**src/rtl/ex_alu_md_if.sv**
```systemverilog
// Handshake and operand/result bundle for the EX-stage ALU with multiply/divide.
interface ex_alu_md_if #(
  parameter int WIDTH = 32
);
  logic             in_valid;
  logic             in_ready;
  logic [3:0]       ALUOp;
  logic [WIDTH-1:0] rdata1;
  logic [WIDTH-1:0] rdata2;
  logic [WIDTH-1:0] imm32;
  logic             BSel;
  logic             out_valid;
  logic [WIDTH-1:0] ALUout;
  logic             ovf;
  logic [WIDTH-1:0] hi;
  logic [WIDTH-1:0] lo;

  // Upstream pipeline stage: presents ops, observes results
  modport master (
    output in_valid, ALUOp, rdata1, rdata2, imm32, BSel,
    input  in_ready, out_valid, ALUout, ovf, hi, lo
  );

  // The ALU itself
  modport slave (
    input  in_valid, ALUOp, rdata1, rdata2, imm32, BSel,
    output in_ready, out_valid, ALUout, ovf, hi, lo
  );
endinterface

```
**src/rtl/ex_alu_md.sv**
```systemverilog
// EX-stage ALU: single-cycle logic/compare/shift ops with registered result,
// plus an iterative unsigned multiply/divide unit feeding HI/LO.
module ex_alu_md #(
  parameter int WIDTH = 32,
  parameter int SHW   = $clog2(WIDTH)
) (
  input logic        clk,
  input logic        rst,
  ex_alu_md_if.slave bus
);

  localparam int CW = SHW + 1;

  typedef enum logic [1:0] {IDLE, MUL, DIV} state_t;

  state_t           r_state;
  logic [CW-1:0]    r_cnt;
  logic [WIDTH-1:0] r_hw;   // MUL: product upper half; DIV: partial remainder
  logic [WIDTH-1:0] r_lw;   // MUL: product lower half / multiplier; DIV: dividend -> quotient
  logic [WIDTH-1:0] r_opb;  // MUL: multiplicand; DIV: divisor
  logic [WIDTH-1:0] r_alu;
  logic [WIDTH-1:0] r_hi;
  logic [WIDTH-1:0] r_lo;
  logic             r_ovf;
  logic             r_vld;

  logic [WIDTH-1:0] w_a;
  logic [WIDTH-1:0] w_b;
  logic [SHW-1:0]   w_shamt;
  logic             w_accept;
  logic [WIDTH-1:0] w_sum;
  logic [WIDTH-1:0] w_res;
  logic             w_ovf;
  logic [WIDTH:0]   w_madd;
  logic [WIDTH:0]   w_rsh;
  logic [WIDTH:0]   w_rsub;
  logic             w_nb;

  assign w_a      = bus.rdata1;
  assign w_b      = bus.BSel ? bus.imm32 : bus.rdata2;
  assign w_shamt  = w_b[SHW-1:0];
  assign w_accept = bus.in_valid && (r_state == IDLE);
  assign w_sum    = w_a + w_b;

  // One shift-add step: add multiplicand into the upper half when the
  // current multiplier LSB is set, then shift the whole product right.
  assign w_madd = {1'b0, r_hw} + (r_lw[0] ? {1'b0, r_opb} : {(WIDTH+1){1'b0}});

  // One restoring-division step: bring in the next dividend bit and
  // subtract the divisor if it fits (no borrow out of the top bit).
  assign w_rsh  = {r_hw, r_lw[WIDTH-1]};
  assign w_rsub = w_rsh - {1'b0, r_opb};
  assign w_nb   = ~w_rsub[WIDTH];

  // Single-cycle result and signed-overflow flag for the current op
  always_comb begin
    w_res = '0;
    w_ovf = 1'b0;
    case (bus.ALUOp)
      4'd0:  w_res = w_sum;
      4'd1:  w_res = w_a - w_b;
      4'd2:  w_res = w_a | w_b;
      4'd3: begin
        w_res = w_sum;
        w_ovf = (w_a[WIDTH-1] == w_b[WIDTH-1]) && (w_sum[WIDTH-1] != w_a[WIDTH-1]);
      end
      4'd4:  w_res = w_a & w_b;
      4'd5:  w_res = w_a ^ w_b;
      4'd6:  w_res = {{(WIDTH-1){1'b0}}, ($signed(w_a) < $signed(w_b))};
      4'd7:  w_res = {{(WIDTH-1){1'b0}}, (w_a < w_b)};
      4'd8:  w_res = w_a << w_shamt;
      4'd9:  w_res = w_a >> w_shamt;
      4'd10: w_res = $unsigned($signed(w_a) >>> w_shamt);
      4'd13: w_res = r_hi;
      4'd14: w_res = r_lo;
      default: w_res = '0;
    endcase
  end

  // Control FSM, iterative datapath and all registered outputs
  always_ff @(posedge clk) begin
    if (rst) begin
      r_state <= IDLE;
      r_cnt   <= '0;
      r_hw    <= '0;
      r_lw    <= '0;
      r_opb   <= '0;
      r_alu   <= '0;
      r_hi    <= '0;
      r_lo    <= '0;
      r_ovf   <= 1'b0;
      r_vld   <= 1'b0;
    end else begin
      r_vld <= 1'b0;
      case (r_state)
        IDLE: begin
          if (w_accept) begin
            if (bus.ALUOp == 4'd11) begin
              r_state <= MUL;
              r_cnt   <= CW'(WIDTH);
              r_hw    <= '0;
              r_lw    <= w_b;
              r_opb   <= w_a;
            end else if (bus.ALUOp == 4'd12) begin
              if (w_b == '0) begin
                // Divide by zero completes immediately with a defined result
                r_hi  <= w_a;
                r_lo  <= '1;
                r_alu <= '1;
                r_ovf <= 1'b0;
                r_vld <= 1'b1;
              end else begin
                r_state <= DIV;
                r_cnt   <= CW'(WIDTH);
                r_hw    <= '0;
                r_lw    <= w_a;
                r_opb   <= w_b;
              end
            end else begin
              r_alu <= w_res;
              r_ovf <= w_ovf;
              r_vld <= 1'b1;
            end
          end
        end
        MUL, DIV: begin
          if (r_cnt != '0) begin
            r_cnt <= r_cnt - 1'b1;
            if (r_state == MUL) begin
              r_hw <= w_madd[WIDTH:1];
              r_lw <= {w_madd[0], r_lw[WIDTH-1:1]};
            end else begin
              r_hw <= w_nb ? w_rsub[WIDTH-1:0] : w_rsh[WIDTH-1:0];
              r_lw <= {r_lw[WIDTH-2:0], w_nb};
            end
          end else begin
            r_hi    <= r_hw;
            r_lo    <= r_lw;
            r_alu   <= r_lw;
            r_ovf   <= 1'b0;
            r_vld   <= 1'b1;
            r_state <= IDLE;
          end
        end
        default: r_state <= IDLE;
      endcase
    end
  end

  assign bus.in_ready  = (r_state == IDLE);
  assign bus.out_valid = r_vld;
  assign bus.ALUout    = r_alu;
  assign bus.ovf       = r_ovf;
  assign bus.hi        = r_hi;
  assign bus.lo        = r_lo;

endmodule

```
**src/flat_wrapper.sv**
```systemverilog
// flat-port wrapper written by rule: the top's interface ports become plain ports
module ex_alu_md_flat 
#(
  parameter int WIDTH = 32,
  parameter int SHW   = $clog2(WIDTH)
)
  (clk, rst, bus_in_valid, bus_ALUOp, bus_rdata1, bus_rdata2, bus_imm32, bus_BSel, bus_in_ready, bus_out_valid, bus_ALUout, bus_ovf, bus_hi, bus_lo);
  ex_alu_md_if #(.WIDTH(WIDTH)) bus_i ();
  input logic clk;
  input logic rst;
  input wire logic [$bits(bus_i.in_valid)-1:0] bus_in_valid;
  input wire logic [$bits(bus_i.ALUOp)-1:0] bus_ALUOp;
  input wire logic [$bits(bus_i.rdata1)-1:0] bus_rdata1;
  input wire logic [$bits(bus_i.rdata2)-1:0] bus_rdata2;
  input wire logic [$bits(bus_i.imm32)-1:0] bus_imm32;
  input wire logic [$bits(bus_i.BSel)-1:0] bus_BSel;
  output wire logic [$bits(bus_i.in_ready)-1:0] bus_in_ready;
  output wire logic [$bits(bus_i.out_valid)-1:0] bus_out_valid;
  output wire logic [$bits(bus_i.ALUout)-1:0] bus_ALUout;
  output wire logic [$bits(bus_i.ovf)-1:0] bus_ovf;
  output wire logic [$bits(bus_i.hi)-1:0] bus_hi;
  output wire logic [$bits(bus_i.lo)-1:0] bus_lo;
  assign bus_i.in_valid = bus_in_valid;
  assign bus_i.ALUOp = bus_ALUOp;
  assign bus_i.rdata1 = bus_rdata1;
  assign bus_i.rdata2 = bus_rdata2;
  assign bus_i.imm32 = bus_imm32;
  assign bus_i.BSel = bus_BSel;
  assign bus_in_ready = bus_i.in_ready;
  assign bus_out_valid = bus_i.out_valid;
  assign bus_ALUout = bus_i.ALUout;
  assign bus_ovf = bus_i.ovf;
  assign bus_hi = bus_i.hi;
  assign bus_lo = bus_i.lo;
  ex_alu_md #(.WIDTH(WIDTH), .SHW(SHW)) u_core (.clk(clk), .rst(rst), .bus(bus_i));
endmodule
```
**config.mk**
```make
export PLATFORM = ihp-sg13g2
export DESIGN_NAME = ex_alu_md_flat
export DESIGN_NICKNAME = d
export VERILOG_FILES = /design/src/rtl/ex_alu_md_if.sv /design/src/rtl/ex_alu_md.sv /design/src/flat_wrapper.sv
export SDC_FILE = /design/constraint.sdc
export NUM_CORES = 1
export LEC_CHECK = 0
export BUFFER_PORTS_ARGS = -buffer_cell sg13g2_buf_4
export CELL_PAD_IN_SITES_DETAIL_PLACEMENT = 1
export CELL_PAD_IN_SITES_GLOBAL_PLACEMENT = 1
export CORE_UTILIZATION = 35
export CTS_CLUSTER_DIAMETER = 40
export DETAILED_ROUTE_END_ITERATION = 10
export PLACE_DENSITY_LB_ADDON = 0.1
export SKIP_LAST_GASP = 1
export SLEW_MARGIN = 10
export SYNTH_ARGS = -nofsm -noshare
export SYNTH_HDL_FRONTEND = slang
export SYNTH_SLANG_ARGS = --single-unit
```
**constraint.sdc**
```tcl
create_clock -name clk -period 4.9 [get_ports clk]
set_input_delay 0.245 -clock clk [delete_from_list [all_inputs] [get_ports clk]]
set_output_delay 0.245 -clock clk [all_outputs]
set_load 0.05 [all_outputs]
```
==> results.md, run 1 <==
* Outcome: finished with violations
* Failing checks: max-fanout violations
* Setup_tns at 0 ns
* Critical-path cell list: buf_1 -> nand2b_1 -> a221oi_1 -> or4_1 -> a221oi_1 -> or4_1 -> a22oi_1 -> or4_1 -> nand3_1 -> a221oi_1 -> a21o_1 -> o21ai_1 -> nand3_1 -> buf_1 -> a21oi_1 -> o21ai_1 -> a221oi_1
* Worst Path Buf+Inv at 2
* Final Cycle Share at 75.0%
* RSZ-0062 raised after global routing: no
* Worst Reg-to-Reg Cells at 17
* Nets at 4414
* Vias in the first global route at 29905
* Slew Limit Headroom at 72.0%
* IO Pins at 203
* Gpl congestion at 0.604
* Beginning of the worst hold path: bus_rdata1[3]
* Fmax at 0.272 GHz
* Delay of the slowest critical-path stage at 0.42 ns
* Worst Path Arrival at 3.86 ns
* Power share of the sequential group at 29.3%
* Clk_skew at 0.0264 ns
* Hold Crit Depth at 5
* Critical path's most frequent cell: a221oi_1
* Clock sink count at 202
* Crit Reg-Reg Endpoint: u_core.r_hw[7]
* Most frequently used flop master after synthesis: dfrbpq_1
* Wire length on Metal2 at 85700 um
* Cell internal pwr at 5.95 mW
* Final Setup Violations at 0
* Crit-path max FO at 8
* Post-route ant nets at 0
* Worst skew pair latency at 0.34 ns
* Metal3 Wirelength at 79600 um
* Synth warn at 1
* CP endpoint kind: flip-flop
* Die area at 154000 um2
* Startpoint Class: flip-flop
* Net Sw Power at 2.12 mW
* H-Tree Depth at 4
* Worst VDD drop at 5.91 mV
* Clock Tree Root: buf_16
* Initial Util at 35.3%
* Largest net degree at the start of global routing at 17
* Rows at 94
* Reg-to-reg critical path startpoint: u_core.r_hw[2]
* Simple-Gate Fraction of Synth Area at 30.3%
* Final Max Slew Viols at 0
* Vias per cell at 6.87
* Max-fanout violation count at 1
* First-pass GRT wire length at 250000 um
* Mux share of post-synthesis cell area at 6.66%
* Via count at 30035
* Logic pwr share at 20.0%
* Synth top area share at 22.1%
* Width of the chip at 393 um
* WL Metal4 at 11700 um
* Crit-path slowest cell: nand3_1
* Post-Route WL at 177000 um
* Hold Path End: u_core.r_opb[3]
* Die Ht at 393 um
* Most instantiated cells after synthesis: nor2_1, a21oi_1, buf_1, nand2_1, o21ai_1
* TritonCTS clock tree: done
* Crit path time final at 3.67 ns
* Pwr dens at 152 nW/um2
* Reg-to-reg slack, setup at 1.23 ns
* Worst Path Required at 5.08 ns
* Number of well taps at 0
* Pleak at 4480 nW
* WL/cell at 40.6 um
* Combinational family with the most area after synthesis: simple AND/OR/NAND/NOR gates
* Clk slew on worst S/H paths at 0.02 ns
* Core region area at 127000 um2
* Post-synth top area cell: dfrbpq_1
* Worst setup path category: flip-flop to flip-flop
* Share of layout cells above drive strength 1 at 7.98%
* Area Overhead vs Synth at 19.0%
* Design Power at 8.07 mW
* Post-synthesis compound-gate area fraction at 25.5%
* Remaining DRCs at 0
* Final core utilization at 42.0%
* Register area share after synthesis at 22.1%
* Fillers at 9536
* Antenna Cells at 0
* Net Sw Frac at 26.2%
* Maximum capacitance violations at 0
* Postcts setup bufs at 0
* Cell Area, Synth at 44800 um2
* Hold slack at 0.220 ns
* Slew @ Worst Pin at 0.703 ns
* CTS buffer count at 83
* Yosys reg bits at 202
* Starting DRT DRC Count at 2505
* Number of gates resized after cts at 0
* Total track usage at 14.7%
* Pre-antenna DRT Iters at 5
* Most frequent cell after synthesis: nor2_1
* Hold Crit Class: primary input to flip-flop
* Final count of hold timing violations at 0
* Syn Inst Count at 3881
* Longest Clk Path Bufs at 3
* Synth top area cells: dfrbpq_1, nor2_1, a21oi_1, o21ai_1, mux2_1
* Xor/xnor share of the synthesized area at 5.54%
* Syn avg cell area at 11.5 um2
* Grt total ovfl at 0
* Initial antenna violation count at 0
* Share of power burned in the clock network at 50.8%
* Number of library cell types mapped by synthesis at 40
* Port Buf Inserts at 202
* Hpwl dp at 148000 um
* Top Family by Delay on Critical Path: simple AND/OR/NAND/NOR gates
* Hold Buf Count CTS at 0
[flip-flops by register name, indices dropped and copies added (netlist names)]
| register | cells |
|---|---|
| u_core.r_lw | 32 |
| u_core.bus.lo | 32 |
| u_core.bus.out_valid | 1 |
| u_core.bus.ovf | 1 |
| u_core.bus.ALUout | 32 |
| u_core.r_hw | 32 |
| u_core.r_state | 2 |
| u_core.r_cnt | 6 |
| u_core.bus.hi | 32 |
| u_core.r_opb | 32 |
[per-stage QoR]
| stage | std cells | setup WS, ns | cell area (um2) |
|---|---|---|---|
| after CTS | 4370 | 1.27 | 53300 |
| after global placement | 4224 | 1.16 | 48300 |
| after global routing | 4371 | 0.970 | 53300 |
| final | 4371 | 1.23 | 53300 |
| after floorplan | 4082 | 2.09 | 46200 |
| after detailed placement | 4224 | 1.10 | 48300 |
[area by class of cell]
type	count	area (um2)	area share [%]
clock buffer	110	4710	8.83
clock inverter	36	240	0.449
inverter	106	579	1.09
multi-input combinational	3097	30400	57.1
sequential	202	9900	18.6
tie	202	1470	2.75
timing repair buffer	618	5980	11.2
[per-layer routing]
layer	up-vias	global-route usage [%]	part of all wire (%)
Metal1	14271	-	-
Metal2	14595	35.0	48
Metal3	1126	23.7	45
Metal4	43	1.00	6.6
Metal5	-	0.0687	0.28
[worst max path at each step]
stage | from | end | slack [ns] | cells past startpoint
6_report | u_core.r_hw[2] | u_core.r_hw[7] | 1.23 | 17
2_1_floorplan | bus_BSel | u_core.bus.ovf | 2.09 | 21
4_1_cts | u_core.r_hw[2] | u_core.r_hw[19] | 1.27 | 17
3_3_place_gp | bus_BSel | u_core.bus.ovf | 1.16 | 20
5_1_grt | u_core.r_hw[2] | u_core.r_hw[7] | 0.97 | 17
3_5_place_dp | bus_BSel | u_core.r_opb[9] | 1.10 | 21
[worst reg2reg max path: cells and delay by family, from the launching register on]
family	cells	stage delay, ns
AO/OA/AOI/OAI	9	1.44
buffers and inverters	2	0.43
flip-flops	1	0.22
AND/OR/NAND/NOR	6	1.45
[placed cells by master, fill, tap and decap left out, types with 78 or more instances in the layout]
cell type / synthesis / routed
tiehi: 1 / 202
mux2_1: 156 / 156
buf_16: 1 / 97
nor2b_1: 87 / 87
nor2_1: 623 / 623
inv_1: 105 / 121
and2_1: 78 / 78
o21ai_1: 331 / 331
a21oi_1: 485 / 485
nand2_1: 380 / 380
xnor2_1: 141 / 141
a22oi_1: 96 / 96
nor3_1: 161 / 161
buf_1: 382 / 411
dfrbpq_1: 202 / 202
nand3_1: 84 / 84
a221oi_1: 151 / 151
buf_4: 15 / 202
[power by group through the flow]
stage	Sequential [mW]	Clock [mW]	Combinational (mW)
2_1_floorplan	2.40	0	1.01
3_3_place_gp	2.38	0	1.56
3_5_place_dp	2.38	0	1.57
4_1_cts	2.36	4.12	1.58
5_1_grt	2.37	4.23	1.74
6_report	2.36	4.10	1.61
[cell families (layout without fill, tap and decap cells)]
| family | count (synthesis) | count (layout) |
|---|---|---|
| compound gates | 1123 | 1123 |
| mux | 160 | 160 |
| flops | 202 | 202 |
| xor+xnor | 171 | 171 |
| buf+inv | 581 | 870 |
| simple gates | 1643 | 1643 |
| other cells | 1 | 202 |
Power figures use the tool's default switching activity.
==> inputs of run 2 (changes only) <==
==> constraint.sdc (replaced) <==
create_clock -name clk -period 3.9 [get_ports clk]
set_input_delay 0.195 -clock clk [delete_from_list [all_inputs] [get_ports clk]]
set_output_delay 0.195 -clock clk [all_outputs]
set_load 0.05 [all_outputs]
==> run 2 against run 1 <==
Compared with the run above:
- the run still ends with max-fanout violations unresolved
- non-clock buffer count up 30
- combinational power up 25%
- fmax up 5.1%
- sequential share of layout area up 0.14 points
- critical endpoint is now u_core.r_hw[5]
- global-route usage hardly changed
- first-iteration DRC count fell by 2.4%
- total power rose by 18%
- clock skew up 0.024 ns
- via count hardly changed
- core utilization is 0.32 points lower
- largest cell class unchanged
- clock power grew 10%
- worst hold slack got worse by 0.053 ns
==> results.md, run 2 (synthesis results as in run 1) <==
* Clk_skew at 0.0507 ns (+0.0243 ns)
* Final count of hold timing violations at 0 (unchanged)
* Share of power burned in the clock network at 47.4% (-3.4 points)
* CTS buffer count at 75 (-9.6%)
* Post-Route WL at 178000 um (+0.21%)
* Remaining DRCs at 0 (unchanged)
* Beginning of the worst hold path: bus_rdata1[6]
* Vias per cell at 6.87 (about the same)
* Hold Crit Depth at 5 (unchanged)
* Worst Reg-to-Reg Cells at 18 (+1)
* Startpoint Class: flip-flop
* Crit-path max FO at 8 (unchanged)
* Reg-to-reg slack, setup at 0.40 ns (-0.82 ns)
* Post-route ant nets at 0 (unchanged)
* Most common cell after layout, fill and taps aside: nor2_1
* Largest net degree at the start of global routing at 17 (unchanged)
* TritonCTS clock tree: done
* First-pass GRT wire length at 250000 um (+0.15%)
* Most frequent cells in the layout: nor2_1, a21oi_1, buf_1, nand2_1, o21ai_1
* WL/cell at 40.7 um (+0.19%)
* Width of the chip at 393 um (unchanged)
* Net Sw Frac at 26.5% (+0.34 points)
* Pwr dens at 180 nW/um2 (+19%)
* Vias in the first global route at 29869 (-0.12%)
* Core region area at 127000 um2 (unchanged)
* Slew Limit Headroom at 69.1% (-2.9 points)
* Crit path time final at 3.50 ns (-0.179 ns)
* Hold Path End: u_core.bus.hi[6]
* Starting DRT DRC Count at 2446 (-2.4%)
* Worst setup margin at 0.404 ns (-0.821 ns)
* Worst VDD drop at 3.37 mV (-43%)
* Setup_tns at 0 ns (unchanged)
* Grt total ovfl at 0 (unchanged)
* Pleak at 4480 nW (about the same)
* RSZ-0062 raised after global routing: no
* Design Power at 9.50 mW (+18%)
* Final Max Slew Viols at 0 (unchanged)
* Die Ht at 393 um (unchanged)
* Via count at 30039 (+0.013%)
* Number of well taps at 0 (unchanged)
* Worst Path Arrival at 3.67 ns (-0.19 ns)
* Slew @ Worst Pin at 0.775 ns (+0.0727 ns)
* Maximum capacitance violations at 0 (unchanged)
* Max-fanout violation count at 1 (unchanged)
* IO Pins at 203 (unchanged)
* Gpl congestion at 0.584 (-3.3%)
* Reg-to-reg critical path startpoint: u_core.r_hw[0]
* Rows at 94 (unchanged)
* Power share of the sequential group at 31.3% (+2.0 points)
* Dpl cell area at 48600 um2 (+0.50%)
* Fin area at 52900 um2 (-0.76%)
* Longest Clk Path Bufs at 3 (unchanged)
* Area Overhead vs Synth at 18.1%
* Hpwl dp at 150000 um (+1.2%)
* Final Setup Violations at 0 (unchanged)
* H-Tree Depth at 4 (unchanged)
* Clock Tree Root: buf_16
* Outcome: finished with violations
* Port Buf Inserts at 202 (unchanged)
* Net Sw Power at 2.52 mW (+19%)
* Nets at 4436 (+0.50%)
* Final Cycle Share at 89.6% (+15 points)
* Initial Util at 35.3% (unchanged)
* Clk slew on worst S/H paths at 0.02 ns (about the same)
* Fmax at 0.286 GHz (+5.1%)
* Clock sink count at 202 (unchanged)
* Worst setup path category: flip-flop to flip-flop
* Failing checks: max-fanout violations
* Pre-antenna DRT Iters at 5 (unchanged)
* Critical path origin: u_core.r_hw[0]
* Number of gates resized after cts at 0 (unchanged)
* Antenna Cells at 0 (unchanged)
* Total track usage at 14.7% (+0.035 points)
* Place WS at 0.183 ns (-0.914 ns)
* Hold Crit Class: primary input to flip-flop
* Initial antenna violation count at 0 (unchanged)
* Share of layout cells above drive strength 1 at 7.75% (-0.23 points)
* Logic pwr share at 21.3% (+1.3 points)
* Fillers at 9649 (+1.2%)
* Worst skew pair latency at 0.36 ns (+0.02 ns)
* Worst Path Required at 4.07 ns (-1.01 ns)
* Crit Reg-Reg Endpoint: u_core.r_hw[5]
* Die area at 154000 um2 (unchanged)
* CP endpoint kind: flip-flop
* Cell internal pwr at 6.97 mW (+17%)
==> run 2: cell count changes in the layout (fill, tap and decap cells not counted) <==
cell,delta
dlygate4sd3_1,+3
buf_2,+6
inv_2,-9
inv_1,-7
buf_8,+2
buf_4,+5
buf_1,+15
buf_16,-14
==> run 2: per-layer routing <==
metal   wire length [um]  global-route usage [%]  vias up
Metal2             85000                    35.0    14525
Metal4             12800                    1.19       17
Metal5               169                       0        -
Metal1                 -                       -    14320
Metal3             79800                    23.7     1177
==> run 2: timing repair <==
| action | 4_1_cts | 5_1_grt |
|---|---|---|
| hold buffers | 1 | 3 |
| endpoints found under the hold margin | 2 | 3 |
| setup buffers | 0 | 2 |
| endpoints found under the setup margin | 0 | 7 |
==> run 2: worst max-delay path by stage <==
stage,endpoint,cells past startpoint
floorplan,u_core.bus.ovf,21
global placement,u_core.r_hw[22],20
detailed placement,u_core.r_lw[9],20
CTS,u_core.r_hw[5],17
global route,u_core.r_hw[1],18
finish,u_core.r_hw[5],18
==> run 2: cell type report <==
class	count	area [um2]	share of cell area [%]
Tie cell	202	1470	2.77
Multi-Input combinational cell	3097	30400	57.5
Timing Repair Buffer	648	6290	11.9
Sequential cell	202	9900	18.7
Clock buffer	97	4100	7.74
Clock inverter	20	136	0.257
Inverter	106	579	1.09
==> run 2: metrics by stage <==
stage / instances / util, % / hold slack, ns
after floorplan: 4082 / - / 0.282
after global placement: 4249 / 38.3 / 0.295
after detailed placement: 4249 / 38.3 / 0.304
after CTS: 4367 / 41.6 / 0.0977
after global routing: 4372 / 41.7 / 0.0186
final: 4372 / 41.7 / 0.166
==> run 2: power groups by stage <==
stage	logic [mW]	clock network (mW)	registers (mW)
finish	2.02	4.51	2.97
global route	2.18	4.67	2.98
CTS	1.98	4.52	2.97
detailed placement	1.97	0	2.99
global placement	1.97	0	2.99
floorplan	1.27	0	3.02
==> run 2: critical path, stage by stage (launching register included) <==
cell and delay (ns):
dfrbpq_1 0.27, nand2b_1 0.15, a221oi_1 0.21, or4_1 0.19
a221oi_1 0.09, buf_2 0.12, or4_1 0.25, a22oi_1 0.26
or4_1 0.23, nand3_1 0.13, a221oi_1 0.24, a21o_1 0.19
o21ai_1 0.09, and3_1 0.21, buf_4 0.17, buf_2 0.15
nor3_1 0.15, xnor2_1 0.12, o21ai_1 0.11
==> inputs of run 3 (changes only) <==
--- a/config.mk
+++ b/config.mk
@@ -11,6 +11,7 @@
 export CORE_UTILIZATION = 35
 export CTS_CLUSTER_DIAMETER = 40
 export DETAILED_ROUTE_END_ITERATION = 10
+export GPL_TIMING_DRIVEN = 0
 export PLACE_DENSITY_LB_ADDON = 0.1
 export SKIP_LAST_GASP = 1
 export SLEW_MARGIN = 10
==> run 3 against run 2 <==
Compared with the run above:
- the run still ends with max-fanout violations unresolved
- largest cell class unchanged
- first-iteration DRC count up 46%
- sequential power about the same
- non-clock buffer count rose by 312
==> results.md, run 3 (synthesis results as in run 1) <==
* TritonCTS clock tree: done
* Width of the chip at 393 um (unchanged)
* First-pass GRT wire length at 289000 um (+16%)
* Max-fanout violation count at 1 (unchanged)
* Die area at 154000 um2 (unchanged)
* Grt total ovfl at 0 (unchanged)
* Final Cycle Share at 98.6% (+9.0 points)
* Net Sw Power at 2.83 mW (+12%)
* Total track usage at 17.5% (+2.8 points)
* Delay of the slowest critical-path stage at 0.33 ns (+0.06 ns)
* Worst Path Required at 4.10 ns (+0.03 ns)
* Initial antenna violation count at 1 (+1)
* Most common cell after layout, fill and taps aside: buf_1
* Via count at 33315 (+11%)
* Setup_tns at 0 ns (unchanged)
* Initial Util at 35.3% (unchanged)
* Final Setup Violations at 0 (unchanged)
* Final Max Slew Viols at 0 (unchanged)
* Antenna Cells at 0 (unchanged)
* Worst Reg-to-Reg Cells at 19 (+1)
* Post-route ant nets at 0 (unchanged)
* Number of well taps at 0 (unchanged)
* Largest net degree at the start of global routing at 17 (unchanged)
* Starting DRT DRC Count at 3583 (+46%)
* Vias per cell at 7.08 (+3.0%)
* Maximum capacitance violations at 0 (unchanged)
* CP endpoint kind: flip-flop
* Clk_skew at 0.0228 ns (-0.0279 ns)
* Area Overhead vs Synth at 25.8%
* Slew Limit Headroom at 79.2% (+10 points)
* Reg-to-reg slack, setup at 0.26 ns (-0.14 ns)
* WL/cell at 45.2 um (+11%)
* Startpoint Class: primary input
* Reg-to-reg critical path startpoint: u_core.r_lw[0]
* Net Sw Frac at 27.4% (+0.82 points)
* Logic pwr share at 22.2% (+0.9 points)
* Crit-path slowest cell: nand4_1
* Hold Crit Depth at 5 (unchanged)
* Fmax at 0.260 GHz (-9.1%)
* Slew @ Worst Pin at 0.521 ns (-0.254 ns)
* Remaining DRCs at 0 (unchanged)
* Pleak at 4280 nW (-4.4%)
* Worst VDD drop at 14.2 mV (+320%)
* Clk slew on worst S/H paths at 0.02 ns (about the same)
* Final count of hold timing violations at 0 (unchanged)
* RSZ-0062 raised after global routing: yes
* Beginning of the worst hold path: bus_rdata1[1]
* Place WS at -2.67 ns (-2.85 ns)
* Share of power burned in the clock network at 49.3% (+1.9 points)
* Worst setup path category: primary input to flip-flop
* Hold Path End: u_core.bus.hi[1]
* Clock Tree Root: buf_16
* Hold Buf Count CTS at 0 (-1)
* H-Tree Depth at 4 (unchanged)
* Core region area at 127000 um2 (unchanged)
* Vias in the first global route at 32366 (+8.4%)
* Pwr dens at 184 nW/um2 (+2.3%)
* IO Pins at 203 (unchanged)
* Crit-path max FO at 8 (unchanged)
* Outcome: finished with violations
* Failing checks: max-fanout violations
* Rows at 94 (unchanged)
* Nets at 4757 (+7.2%)
* Cell internal pwr at 7.52 mW (+7.8%)
* Fillers at 9575 (-0.77%)
* Worst setup margin at 0.0533 ns (-0.351 ns)
* Clock sink count at 202 (unchanged)
* Power share of the sequential group at 28.5% (-2.8 points)
* Die Ht at 393 um (unchanged)
* Gpl congestion at 0.642 (+10%)
* Hpwl dp at 180000 um (+20%)
* Port Buf Inserts at 171 (-15%)
* Worst Path Arrival at 4.04 ns (+0.37 ns)
* Crit Reg-Reg Endpoint: u_core.r_hw[7]
* Post-Route WL at 213000 um (+20%)
* Hold Crit Class: primary input to flip-flop
* Most frequent cells in the layout: buf_1, nor2_1, a21oi_1, nand2_1, o21ai_1
* Worst skew pair latency at 0.35 ns (about the same)
* Crit path time final at 3.85 ns (+0.351 ns)
* Longest Clk Path Bufs at 3 (unchanged)
* CTS buffer count at 84 (+12%)
* Share of layout cells above drive strength 1 at 10.2% (+2.4 points)
* Design Power at 10.4 mW (+9.0%)
* Pre-antenna DRT Iters at 5 (unchanged)
* Critical path's most frequent cell: buf_4
-- run 3: changes by cell type in the layout (fill, tap and decap cells not counted), moves of 3 or more --
cell,delta
buf_1,+210
buf_2,+83
buf_16,+15
buf_8,+12
a21oi_1,-10
a21oi_2,+10
inv_1,+7
buf_4,+6
inv_2,+5
dlygate4sd3_1,-4
nor2_1,-3
nor2_2,+3
-- run 3: area by class of cell --
type	instances	area [um2]	share of cell area, %
clock buffer	107	4640	8.23
tie	202	1470	2.60
sequential	202	9900	17.6
multi-input combinational	3097	30500	54.2
buffer	474	3930	6.98
inverter	106	579	1.03
timing repair buffer	486	5080	9.02
clock inverter	34	232	0.412
-- run 3: worst max path at each step --
stage	startpoint	endpoint	slack [ns]	depth (start not counted)
global placement	bus_BSel	u_core.r_hw[4]	-0.25	22
floorplan	bus_BSel	u_core.bus.ovf	1.14	21
detailed placement	bus_BSel	u_core.r_hw[3]	-2.67	32
finish	bus_BSel	u_core.bus.ALUout[14]	0.05	29
CTS	bus_BSel	u_core.bus.ALUout[3]	0.001	30
global route	bus_BSel	u_core.bus.ALUout[28]	-0.05	31
-- run 3: what timing repair did --
item                                    4_1_cts  5_1_grt
setup buffers                                 3        7
gates resized for setup                      61       55
endpoints found under the setup margin      201      166
pin swaps                                     4       10
-- run 3: critical path, delay by kind of cell --
kind,cells,cell delay (ns)
compound gates,3,0.33
simple gates,7,1.25
buf+inv,19,2.25
-- run 3: through the flow --
step	util, %	instances	instance area (um2)	hold slack [ns]
finish	44.4	4708	56300	0.155
detailed placement	40.1	4558	50900	0.285
floorplan	-	4082	46200	0.282
global placement	38.4	4253	48700	0.283
CTS	44.2	4702	56000	0.0871
global route	44.4	4708	56300	0.0986
-- run 3: metal layers --
layer | routed length (um) | global-route usage [%] | vias to the layer above
Metal5 | 1960 | 0.115 | -
Metal4 | 22300 | 2.64 | 171
Metal3 | 95400 | 28.4 | 1942
Metal2 | 92900 | 40.0 | 16218
Metal1 | - | - | 14984
-- run 3: power by group through the flow --
stage	Combinational, mW	Sequential (mW)	Clock (mW)
after global routing	2.44	2.96	5.23
final	2.30	2.95	5.10
after detailed placement	2.18	2.97	0
after CTS	2.21	2.95	5.10
after global placement	2.07	2.97	0
after floorplan	1.27	3.02	0
